--- src/rtl/hazard_ctrl.sv ---
// Stall/flush sequencing for the 5-stage RV32I pipeline: load-use bubbles, branch flushes and memory-wait stalls with watchdog.
// Optional stall-cycle performance counter enabled by defining HAZARD_PERF_EN.
module hazard_ctrl #(
  parameter int unsigned MEM_TIMEOUT = 255
) (
  input  logic        clk,
  input  logic        rst,
  input  logic [31:0] instr_ID,
  input  logic [31:0] instr_EX,
  input  logic        rd_wren_EX,
  input  logic        br_taken_EX,
  input  logic        mem_req_MEM,
  input  logic        mem_ack,
  output logic        stall_PC,
  output logic        stall_IFID,
  output logic        stall_IDEX,
  output logic        stall_EXMEM,
  output logic        flush_IFID,
  output logic        flush_IDEX,
  output logic        flush_MEMWB,
  output logic        mem_err,
  output logic [31:0] stall_cnt
);

  localparam int CNT_W = $clog2(MEM_TIMEOUT + 1);

  localparam logic [6:0] OPC_LOAD  = 7'b0000011;
  localparam logic [6:0] OPC_LUI   = 7'b0110111;
  localparam logic [6:0] OPC_AUIPC = 7'b0010111;
  localparam logic [6:0] OPC_JAL   = 7'b1101111;
  localparam logic [6:0] OPC_R     = 7'b0110011;
  localparam logic [6:0] OPC_S     = 7'b0100011;
  localparam logic [6:0] OPC_B     = 7'b1100011;

  typedef enum logic {RUN, MEM_WAIT} state_t;

  state_t           state, state_next;
  logic [CNT_W-1:0] wait_cnt;
  logic             mem_err_q;
  logic             timeout;

  logic [6:0] opc_ID, opc_EX;
  logic [4:0] rd_EX, rs1_ID, rs2_ID;
  logic       rs1_used, rs2_used, load_use;

  assign opc_ID = instr_ID[6:0];
  assign opc_EX = instr_EX[6:0];
  assign rd_EX  = instr_EX[11:7];
  assign rs1_ID = instr_ID[19:15];
  assign rs2_ID = instr_ID[24:20];

  assign rs1_used = !(opc_ID == OPC_LUI || opc_ID == OPC_AUIPC || opc_ID == OPC_JAL);
  assign rs2_used = (opc_ID == OPC_R) || (opc_ID == OPC_S) || (opc_ID == OPC_B);

  assign load_use = (opc_EX == OPC_LOAD) && rd_wren_EX && (rd_EX != 5'd0) &&
                    ((rs1_used && (rs1_ID == rd_EX)) || (rs2_used && (rs2_ID == rd_EX)));

  // Timeout fires on the last permitted wait cycle; the abort itself is the following cycle.
  assign timeout = (state == MEM_WAIT) && !mem_ack &&
                   (wait_cnt == CNT_W'(MEM_TIMEOUT - 1));

  logic unused_bits;
  assign unused_bits = ^{instr_ID[31:25], instr_ID[14:7], instr_EX[31:12]};

  always_comb begin
    // NOTE: every output of this block gets a default first so no path leaves one unassigned (no latches).
    state_next  = state;
    stall_PC    = 1'b0;
    stall_IFID  = 1'b0;
    stall_IDEX  = 1'b0;
    stall_EXMEM = 1'b0;
    flush_IFID  = 1'b0;
    flush_IDEX  = 1'b0;
    flush_MEMWB = 1'b0;

    if (rst) begin
      state_next  = RUN;
      flush_IFID  = 1'b1;
      flush_IDEX  = 1'b1;
      flush_MEMWB = 1'b1;
    end else if (mem_err_q) begin
      // Watchdog abort: drop the stuck access and restart the front end.
      state_next  = RUN;
      flush_IFID  = 1'b1;
      flush_IDEX  = 1'b1;
      flush_MEMWB = 1'b1;
    end else if (state == MEM_WAIT && !mem_ack) begin
      stall_PC    = 1'b1;
      stall_IFID  = 1'b1;
      stall_IDEX  = 1'b1;
      stall_EXMEM = 1'b1;
      flush_MEMWB = 1'b1;
      if (timeout) state_next = RUN;
    end else begin
      state_next = RUN;
      if (mem_req_MEM && !mem_ack) begin
        state_next  = MEM_WAIT;
        stall_PC    = 1'b1;
        stall_IFID  = 1'b1;
        stall_IDEX  = 1'b1;
        stall_EXMEM = 1'b1;
        flush_MEMWB = 1'b1;
      end else if (br_taken_EX) begin
        flush_IFID = 1'b1;
        flush_IDEX = 1'b1;
      end else if (load_use) begin
        stall_PC   = 1'b1;
        stall_IFID = 1'b1;
        flush_IDEX = 1'b1;
      end
    end
  end

  // NOTE: sequential state uses non-blocking assignments so all registers update from pre-edge values.
  always_ff @(posedge clk) begin
    if (rst) begin
      state     <= RUN;
      wait_cnt  <= '0;
      mem_err_q <= 1'b0;
    end else begin
      state     <= state_next;
      mem_err_q <= timeout;
      if (state == MEM_WAIT && state_next == MEM_WAIT)
        wait_cnt <= wait_cnt + 1'b1;
      else
        wait_cnt <= '0;
    end
  end

  assign mem_err = mem_err_q;

`ifdef HAZARD_PERF_EN
  logic [31:0] stall_cnt_q;

  always_ff @(posedge clk) begin
    if (rst)
      stall_cnt_q <= '0;
    else if (stall_PC && stall_cnt_q != 32'hFFFF_FFFF)
      stall_cnt_q <= stall_cnt_q + 32'd1;
  end

  assign stall_cnt = stall_cnt_q;
`else
  assign stall_cnt = '0;
`endif

endmodule

--- config.mk ---
export PLATFORM = ihp-sg13g2
export DESIGN_NAME = hazard_ctrl
export DESIGN_NICKNAME = d
export VERILOG_FILES = /design/src/rtl/hazard_ctrl.sv
export SDC_FILE = /design/constraint.sdc
export NUM_CORES = 1
export LEC_CHECK = 0
export BUFFER_PORTS_ARGS = -buffer_cell sg13g2_buf_2
export CORE_MARGIN = 30
export CORE_UTILIZATION = 25
export CTS_BUF_LIST = sg13g2_buf_16
export DETAILED_ROUTE_END_ITERATION = 12
export PLACE_DENSITY = 0.57
export RECOVER_POWER = 100
export SYNTH_ARGS = -nofsm -noshare
export SYNTH_HDL_FRONTEND = slang
export SYNTH_SLANG_ARGS = --single-unit
--- constraint.sdc ---
create_clock -name clk -period 1.44 [get_ports clk]
set_input_delay 0.072 -clock clk [delete_from_list [all_inputs] [get_ports clk]]
set_output_delay 0.072 -clock clk [all_outputs]
set_load 0.02 [all_outputs]
Yosys cells after proc, flatten, opt, wreduce, memory -nomap -nowiden
Cells that the tools add are included.
W data, S select, Z words.
Storage, ports and cells
  register bits: 10
  output and inout bits: 40
  logic and storage cells: 59
Cells by class
  $add $sub $neg: 1
  eq/ne operators: 10
  multiplexer cells: 26
  bitwise logic cells: 1
  reduce and logical (&&, ||, !) cells: 18
Operator list (number)
  $mux W1: 26
  $eq A7 B6 Y1 const B: 3
  $eq A7 B7 Y1 const B: 2
  $eq A5 B5 Y1: 2
  $logic_and A1 B1 Y1: 9
  $add A8 B1 Y8 const B: 1
  $eq A8 B8 Y1 const B: 1
  $eq A7 B2 Y1 const B: 1
  $eq A7 B5 Y1 const B: 1
  $logic_or A1 B1 Y1: 5
  $reduce_bool A5 Y1: 1
  $logic_not A1 Y1: 2
  $reduce_or A2 Y1: 1
  $not A1 Y1: 1

Logic depth before layout (Yosys ltp)
Gate-level depths: netlist (run 1).
  depth after elaboration: 13
  mapped depth: 6

Worst setup path before layout (run 1)
No wires, ideal clock.
  kind: register -> output
  start: reg mem_err_q, in the netlist mem_err
  end: out stall_PC
  arrival time: 893 ps
  required time: 1368 ps
  path slack: 475 ps
  stages on the path, launching flop included: 7
  path through: dfrbpq_1 > nor2_2 > nand2b_1 > nor4_2 > a22oi_1 > nand2_1 > buf_1
Between the ends
  word-level cells in the longest chain between the ends: 2
Ends and longest elaborated chain
  from (decl): line 39  | logic mem_err_q;
  from (signal assigned): line 122  | mem_err_q <= timeout;
  $mux W1 (2 in a row)
  to (decl): line 14  | output logic stall_PC,
No other way between the ends.

Final worst setup path (run 1)
  start: reg mem_err_q, in the netlist mem_err
  end: out stall_IFID
Between the ends
  word-level cells in the longest chain between the ends: 2
Ends and longest elaborated chain
  $mux W1: line 81  | end else if (mem_err_q) begin
  $mux W1: line 76  | if (rst) begin
  to (decl): line 15  | output logic stall_IFID,
No other way between the ends.

==> run_results.csv, run 1 <==
group,metric,value,unit
global_routing,grt_max_degree,9,
drt,antenna_left,0,
yosys,synth_area,0.001611,sq mm
clock_tree,cts-resized-gates,0,
global_routing,grt_pass1_wl,6076,um
sta,setup_viol,0,
drt,wl_metal3,1860,um
critical_path,r2r_end,"wait_cnt[3]",
clock_tree,cts-htree-levels,1,
final_layout,regArea,489.9,sq um
global_routing,grt_overflow,0,
global_routing,track_usage,3.011,%
clock_tree,clk-insertion-delay-late,0.12,ns
sta,setup_ws,0.3632,ns
yosys,netlist_instances,127,
clock_tree,cts_hold_buf,0,
clock_tree,clkTransAtPathRegs,0.02,ns
yosys,ys_seq_area_share,30.41,%
drt,routed_wl,4434,um
floorplanning,taps,0,
yosys,yosys_register_bits,10,
drt,wl_metal4,0,um
final_layout,fillers,444,
critical_path,arrival,1.00,ns
sta,grt_setup_unrepaired,"no",
pwr,powerDensity,420.8,mW/mm^2
drt,via_count,738,
critical_path,cp_slowest_cell,"dfrbpq_1",
critical_path,path_buf_inv,1,
drt,drt-metal2-wl,2574,um
min_path,worstHoldPathCells,2,
drt,dr.pass1.iters,2,
place,portBuffers,42,
final_layout,area_growth_syn_to_layout,32.32,%
critical_path,path_delay_family,"simple AND/OR/NAND/NOR gates",
sta,fin_setup_tns,0,ns
sta,min_period,1.077,ns
clock_tree,cts-root-buf,"buf_16",
final_layout,drive_gt1_share,25.99,%
floorplanning,die_width,140.3,um
clock_tree,cts.sinks,10,
clock_tree,clockBufferDepth,2,
yosys,yosys_warnings,1,
clock_tree,cts_buffers,3,
critical_path,r2r_start,"wait_cnt[3]",
sta,drv_fanout,0,
min_path,holdCritStartpoint,"rst",
final_layout,multi_input_area,816.5,sq um
place,hpwl,4123,um
floorplanning,die_h,140.3,um
critical_path,critPathMaxStageDelay,0.18,ns
critical_path,crit_fanout,5,
sta,period_share,74.78,%
outcome,status,"completed",
sta,hold_violations,0,
floorplanning,die_area,0.01968,sq mm
drt,avgViaCountPerCell,4.169,
global_routing,antenna_found_initial,0,
drt,drt-initial-drc-count,24,
critical_path,cp.required,1.37,ns
floorplanning,pin_count,110,
place,finalWeightedCongestion,0.5630,
yosys,synth_area_leaders,"dfrbpq_1, buf_1, xnor2_1",
critical_path,cp_cell_sequence,"nor2_1, nand2b_1, nor4_2, a22oi_1, nand2_1, buf_1",
floorplanning,initial_core_util,25.47,%
final_layout,nets,249,
critical_path,start_kind,"flip-flop",
floorplanning,rows,21,
critical_path,ff2ff_setup_slack,0.47,ns
pwr,vdd_drop_max,3399,uV
critical_path,path_depth,6,
sta,slew_violations,0,
pwr,power.leakage,267.6,nW
yosys,syn_avg_cell_area,12.69,sq um
floorplanning,core-area,0.006325,sq mm
sta,relSlewSlack,91.71,%
run,max-cap-violations,0,
place,place_ws,0.5069,ns
critical_path,path_class,"flip-flop to primary output",
final_layout,diodes,0,
min_path,holdPathEnd,"mem_err",
yosys,netlist.area_leader.share,30.41,%
yosys,post-synth-top-area-cell,"dfrbpq_1",
clock_tree,postCtsSetupBuffers,0,
global_routing,grt_pass1_vias,802,
clock_tree,cts_tree,"done",
sta,clock_skew,0.0002429,ns
critical_path,setup.worst_path.end_class,"primary output",
yosys,synth_cell_types,27,
drt,remaining_drc_errors,0,
sta,max_slew.worst_pin.slew,0.2079,ns
drt,wl_per_cell,25.05,um
critical_path,rr_worst_depth,4,
min_path,hold_path_class,"input pin to flip-flop",
sta,max_clock_freq,928.7,MHz
[report_power, final]
group          internal, mW  total [mW]  switching, mW
registers             0.379       0.380        0.00102
clock network         0.303       0.385         0.0827
logic                0.0479       0.131         0.0836
[through the flow]
| stage | cells | total power, mW | hold slack [ns] | util (%) | area [sq um] |
|---|---|---|---|---|---|
| floorplan | 167 | 0.4782 | 0.1279 | - | 1901 |
| global placement | 174 | 0.5108 | 0.2168 | 32.04 | 2027 |
| detailed placement | 174 | 0.5116 | 0.2169 | 32.04 | 2027 |
| CTS | 177 | 0.9019 | 0.08749 | 34.19 | 2163 |
| global route | 177 | 0.9268 | 0.09393 | 33.71 | 2132 |
| finish | 177 | 0.8970 | 0.08572 | 33.71 | 2132 |
[cell type report]
cell class | instances | share of cell area [%]
clock buffers | 3 | 6.383
inverters | 3 | 0.7660
flip-flops and latches | 10 | 22.98
repair buffers | 42 | 17.28
multi-input cells | 77 | 38.30
tie cells | 42 | 14.30
[cell usage in the layout, fill, tap and decap left out, drive strengths merged]
| cell | netlist | routed |
|---|---|---|
| a21o | 1 | 1 |
| a21oi | 2 | 2 |
| a221oi | 1 | 1 |
| a22oi | 1 | 1 |
| and2 | 4 | 4 |
| and3 | 1 | 1 |
| buf | 35 | 45 |
| dfrbpq | 10 | 10 |
| inv | 3 | 3 |
| nand2 | 9 | 9 |
| nand2b | 1 | 1 |
| nand3 | 6 | 6 |
| nand4 | 3 | 3 |
| nor2 | 17 | 17 |
| nor2b | 4 | 4 |
| nor3 | 3 | 3 |
| nor4 | 3 | 3 |
| o21ai | 3 | 3 |
| or3 | 1 | 1 |
| tiehi | 1 | 10 |
| tielo | 1 | 32 |
| xnor2 | 9 | 9 |
| xor2 | 8 | 8 |
[layer usage]
metal   share of wire (%)  up-vias  global-route usage, %
Metal5                  0        -                      0
Metal3                 42        0                  4.616
Metal1                  -      444                      -
Metal4                  0        0                      0
Metal2                 58      294                  7.790
[Yosys cell counts (all sizes together)]
library cell / count
nand4: 3
and2: 4
and3: 1
nor3: 3
xnor2: 9
a22oi: 1
or3: 1
xor2: 8
nand2: 9
nand2b: 1
o21ai: 3
inv: 3
nand3: 6
nor2: 17
tiehi: 1
nor2b: 4
nor4: 3
tielo: 1
a21oi: 2
buf: 35
a21o: 1
a221oi: 1
dfrbpq: 10
[worst max path at each step]
stage | end | startpoint
final | stall_IFID | mem_err
after global routing | stall_IFID | mem_err
after CTS | stall_IFID | mem_err
after detailed placement | stall_IFID | instr_EX[9]
after global placement | stall_PC | instr_EX[9]
after floorplan | stall_PC | mem_err
[state kept, by name (all words and copies together), names as in the netlist]
register	cells
wait_cnt	8
mem_err	1
state	1
[logic make-up (layout without fill, tap and decap cells)]
kind of cell | Yosys count | in the layout | synth area share, %
AND/OR/NAND/NOR | 52 | 52 | 31.31
buffers and inverters | 38 | 48 | 16.89
XOR/XNOR | 17 | 17 | 15.32
flip-flops | 10 | 10 | 30.41
AO/OA/AOI/OAI | 8 | 8 | 5.178
other | 2 | 42 | 0.9009
Note: power is estimated with default switching activity, not from simulation.
==> run 2: changes to the inputs <==
Settings changed: PLACE_DENSITY 0.57 to 0.59.
Clock period 1.44 ns to 0.9 ns, I/O delays scaled along.
==> run 2 against run 1 <==
The run now ends with negative setup slack unresolved. Register-to-register slack worse by 0.40 ns. Critical endpoint unchanged. Clock power up 61%. Setup slack worse by 0.38 ns. Largest power group unchanged. First-iteration DRC count down 4.2%. Final cell count up 5.1%. Highest routed layer is now Metal4. Non-clock buffer count up 9.
==> run_results.csv, run 2 (synthesis gave the netlist of run 1 again) <==
group,metric,value,unit
final_layout,regArea,491.7,sq um
critical_path,cp_slowest_cell,"dfrbpq_2",
drt,avgViaCountPerCell,4.140,
sta,relSlewSlack,92.67,%
critical_path,path_class,"flip-flop to primary output",
final_layout,final_cell_mix,"buf_2, tielo, nor2_1",
place,portBuffers,42,
min_path,worstHoldPathCells,2,
floorplanning,taps,0,
outcome,status,"finished with violations",
sta,max_slew.worst_pin.slew,0.1839,ns
final_layout,diodes,0,
drt,drt-initial-drc-count,23,
final_layout,regMostFlops,"wait_cnt",
global_routing,grt_pass1_vias,853,
global_routing,antenna_found_initial,0,
sta,period_share,102.3,%
critical_path,r2r_end,"wait_cnt[1]",
floorplanning,die_h,140.3,um
clock_tree,cts-root-buf,"buf_16",
critical_path,crit_fanout,5,
drt,remaining_drc_errors,0,
sta,whs,0.06196,ns
final_layout,final_common_cell,"buf_2",
place,hpwl,4162,um
floorplanning,pin_count,110,
final_layout,area_growth_syn_to_layout,40.88,%
critical_path,r2r_start,"wait_cnt[6]",
floorplanning,die_width,140.3,um
sta,grt_setup_unrepaired,"yes",
sta,max_clock_freq,1086,MHz
global_routing,grt_overflow,0,
critical_path,cp_cell_sequence,"nor2_2, nand2b_1, buf_4, nor4_2, a22oi_1, nand2_2, buf_8",
pwr,power.leakage,261.3,nW
sta,setup_viol,2,
floorplanning,die_area,0.01968,sq mm
floorplanning,initial_core_util,25.47,%
final_layout,fillers,436,
min_path,holdPathEnd,"mem_err",
sta,hold_violations,0,
global_routing,track_usage,3.174,%
critical_path,critPathMaxStageDelay,0.19,ns
clock_tree,cts-htree-levels,1,
global_routing,grt_max_degree,9,
critical_path,rr_worst_depth,4,
floorplanning,core-area,0.006325,sq mm
drt,routed_wl,4596,um
clock_tree,clockBufferDepth,2,
critical_path,path_buf_inv,2,
sta,min_period,0.9205,ns
outcome,violations,"negative setup slack",
critical_path,ff2ff_setup_slack,0.07,ns
drt,wl_per_cell,24.71,um
critical_path,setup.worst_path.end_class,"primary output",
sta,drv_fanout,0,
clock_tree,cts_tree,"done",
sta,slew_violations,0,
pwr,vdd_drop_max,5572,uV
clock_tree,clk-insertion-delay-late,0.12,ns
global_routing,grt_pass1_wl,6480,um
pwr,powerDensity,640.2,mW/mm^2
critical_path,arrival,0.88,ns
critical_path,path_depth,7,
drt,dr.pass1.iters,4,
clock_tree,cts.sinks,10,
place,finalWeightedCongestion,0.5507,
critical_path,path_delay_family,"simple AND/OR/NAND/NOR gates",
place,place_ws,0.02601,ns
floorplanning,rows,21,
critical_path,cp.required,0.85,ns
sta,setup_ws,-0.02047,ns
drt,via_count,770,
min_path,holdCritStartpoint,"rst",
final_layout,multi_input_area,843.7,sq um
drt,antenna_left,0,
clock_tree,clkTransAtPathRegs,0.02,ns
min_path,hold_path_class,"input pin to flip-flop",
clock_tree,cts_buffers,3,
critical_path,start_kind,"flip-flop",
final_layout,drive_gt1_share,30.65,%
final_layout,largest_reg_flops,8,
sta,clock_skew,0.0002937,ns
final_layout,nets,258,
run,max-cap-violations,0,
-- run 2: cell count changes in the layout (fill, tap and decap cells not counted), sizes merged --
cell,change
buf,+9
-- run 2: layer usage --
| layer | wire length (um) | part of all wire [%] | GRT usage, % | vias to the layer above |
|---|---|---|---|---|
| Metal5 | 0 | 0 | 0 | - |
| Metal4 | 8 | 0.17 | 0 | 0 |
| Metal3 | 1796 | 39 | 4.400 | 4 |
| Metal2 | 2791 | 61 | 8.811 | 302 |
| Metal1 | - | - | - | 464 |
-- run 2: through the flow --
step	TNS, ns	utilization (%)	total power, mW	instances	area, sq um
2_1_floorplan	0	-	0.7659	167	1907
3_3_place_gp	0	33.02	0.8187	182	2088
3_5_place_dp	0	33.02	0.8200	182	2088
4_1_cts	-0.03457	36.00	1.459	186	2277
5_1_grt	-0.2440	35.89	1.508	186	2270
6_report	-0.03801	35.89	1.453	186	2270
-- run 2: how the worst max path moves through the flow --
stage / slack, ns / startpoint / end
6_report: -0.02 / mem_err / stall_IFID
5_1_grt: -0.1 / mem_err / stall_IFID
4_1_cts: -0.02 / mem_err / stall_IFID
3_5_place_dp: 0.03 / wait_cnt[6] / wait_cnt[4]
3_3_place_gp: 0.03 / instr_EX[9] / stall_IFID
2_1_floorplan: 0.01 / mem_err / stall_PC
-- run 2: final cells by class --
class | instances | area share [%]
multi-input cells | 77 | 37.17
flip-flops and latches | 10 | 21.66
repair buffers | 51 | 21.02
tie cells | 42 | 13.43
clock buffers | 3 | 5.995
inverters | 3 | 0.7194
-- run 2: power breakdown --
part           switching (mW)  total [mW]  internal (mW)
Clock                   0.136       0.621          0.484
Combinational           0.137       0.224         0.0872
Sequential            0.00131       0.608          0.607
-- run 2: timing repair --
action / 4_1_cts / 5_1_grt
gates resized for setup: 4 / 1
endpoints found under the setup margin: 2 / 11
hold buffers: 0 / 0
pin swaps: 2 / 2
setup buffers: 1 / 0
==> run 3: changes to the inputs <==
Settings changed: PLACE_DENSITY 0.59 to 0.57.
Clock period 0.9 ns to 0.85 ns, I/O delays scaled along.
==> run 3 against run 2 <==
The run still ends with negative setup slack unresolved. Critical path type unchanged. Non-clock buffer count is 15 higher. Critical endpoint is now flush_IDEX. Clock skew rose by 0.00051 ns. First-iteration DRC count grew 30%. Register-to-register slack worse by 0.05 ns. Routed wire length is 4.6% higher. Core utilization rose by 3.2 points. Clock power is 8.2% higher. Combinational power rose by 17%. Die area unchanged.
==> run_results.csv, run 3 (synthesis gave the netlist of run 1 again) <==
group,metric,value,unit
place,hpwl,4294,um
critical_path,startpoint,"mem_err",
clock_tree,clk-insertion-delay-late,0.12,ns
final_layout,fillers,434,
final_layout,fin_cells,202,
clock_tree,cts_hold_buf,0,
floorplanning,taps,0,
clock_tree,cts-htree-levels,1,
clock_tree,clockBufferDepth,2,
global_routing,grt_overflow,0,
floorplanning,pin_count,110,
floorplanning,core-area,0.006325,sq mm
critical_path,crit_fanout,3,
sta,slew_violations,0,
critical_path,r2r_start,"mem_err",
sta,hold_violations,0,
final_layout,drive_gt1_share,35.15,%
pwr,power.leakage,250.7,nW
clock_tree,cts_tree,"done",
sta,setup_ws,-0.04454,ns
run,max-cap-violations,0,
drt,via_count,832,
floorplanning,die_area,0.01968,sq mm
final_layout,regMostFlops,"wait_cnt",
drt,wl_per_cell,23.80,um
drt,remaining_drc_errors,0,
global_routing,grt_max_degree,9,
critical_path,start_kind,"flip-flop",
floorplanning,die_width,140.3,um
clock_tree,cts.sinks,10,
final_layout,diodes,0,
place,portBuffers,42,
global_routing,grt_pass1_vias,863,
sta,max_slew.worst_pin.slew,0.1619,ns
drt,antenna_left,0,
sta,period_share,105.2,%
final_layout,largest_reg_flops,8,
final_layout,nets,273,
pwr,vdd_drop_max,6306,uV
critical_path,ff2ff_setup_slack,0.02,ns
floorplanning,rows,21,
floorplanning,initial_core_util,25.47,%
global_routing,grt_pass1_wl,6595,um
outcome,status,"finished with violations",
pwr,finalPower,1.579,mW
sta,setup_viol,3,
critical_path,rr_worst_depth,5,
critical_path,r2r_end,"wait_cnt[1]",
place,place_area,0.002134,sq mm
sta,grt_setup_unrepaired,"yes",
critical_path,worstSetupEndpoint,"flush_IDEX",
place,finalWeightedCongestion,0.5594,
clock_tree,cts-root-buf,"buf_16",
sta,max_clock_freq,1118,MHz
outcome,violations,"negative setup slack",
sta,relSlewSlack,93.54,%
sta,drv_fanout,0,
floorplanning,die_h,140.3,um
pwr,powerDensity,638.8,mW/mm^2
global_routing,track_usage,3.240,%
global_routing,antenna_found_initial,0,
critical_path,arrival,0.85,ns
clock_tree,clkTransAtPathRegs,0.02,ns
drt,drt-initial-drc-count,30,
min_path,hold_path_class,"input pin to flip-flop",
final_layout,final_common_cell,"buf_2",
place,dp.cells,188,
final_layout,final_cell_mix,"buf_2, tielo, buf_1",
final_layout,stdcell_area,0.002471,sq mm
sta,min_period,0.8945,ns
clock_tree,cts_buffers,3,
sta,whs,0.06620,ns
final_layout,regArea,495.3,sq um
final_layout,area_growth_syn_to_layout,53.38,%
final_layout,multi_input_area,872.7,sq um
critical_path,cp.required,0.81,ns
min_path,worstHoldPathCells,2,
drt,routed_wl,4807,um
drt,dr.pass1.iters,3,
sta,clock_skew,0.0008070,ns
critical_path,path_class,"flip-flop to primary output",
critical_path,setup.worst_path.end_class,"primary output",
drt,avgViaCountPerCell,4.119,
-- run 3: critical path, stage by stage (launching register included) --
cell,delay [ns]
dfrbpq_2,0.18
nor2_2,0.06
nand2b_2,0.07
buf_1,0.07
buf_1,0.07
nor2_1,0.07
a21oi_1,0.09
buf_2,0.12
-- run 3: where the power goes --
group          switching (mW)  internal [mW]
combinational           0.151          0.111
sequential            0.00134          0.643
clock                   0.155          0.517
-- run 3: repair_timing --
action,in CTS,in global routing
gates resized for setup,6,15
cloned,0,0
setup endpoints to repair,13,16
setup buffers,3,8
pin swaps,6,9
-- run 3: how the worst min path moves through the flow --
stage | slack (ns) | endpoint | from
6_report | 0.07 | mem_err | rst
3_3_place_gp | 0.19 | mem_err | rst
5_1_grt | 0.07 | mem_err | rst
4_1_cts | 0.06 | mem_err | rst
2_1_floorplan | 0.1 | mem_err | rst
3_5_place_dp | 0.19 | mem_err | rst
-- run 3: area by class of cell --
type / instances / area share (%)
clock buffers: 3 / 5.507
clock inverters: 1 / 0.2203
inverters: 3 / 0.8811
multi-input cells: 77 / 35.32
flip-flops and latches: 10 / 20.04
tie cells: 42 / 12.33
repair buffers: 66 / 25.70
-- run 3: per-stage QoR --
step	setup TNS, ns	utilization, %	setup slack [ns]
global placement	-0.04032	33.73	-0.005806
floorplan	0	-	0.001296
CTS	-0.2772	37.09	-0.07235
global route	-0.7706	39.07	-0.1097
finish	-0.1255	39.07	-0.04454
detailed placement	-0.06751	33.73	-0.01600
-- run 3: metal layers --
metal | routed length, um | vias up | track usage [%]
Metal1 | - | 496 | -
Metal2 | 2888 | 336 | 8.532
Metal3 | 1919 | 0 | 4.849
Metal4 | 0 | 0 | 0
Metal5 | 0 | - | 0
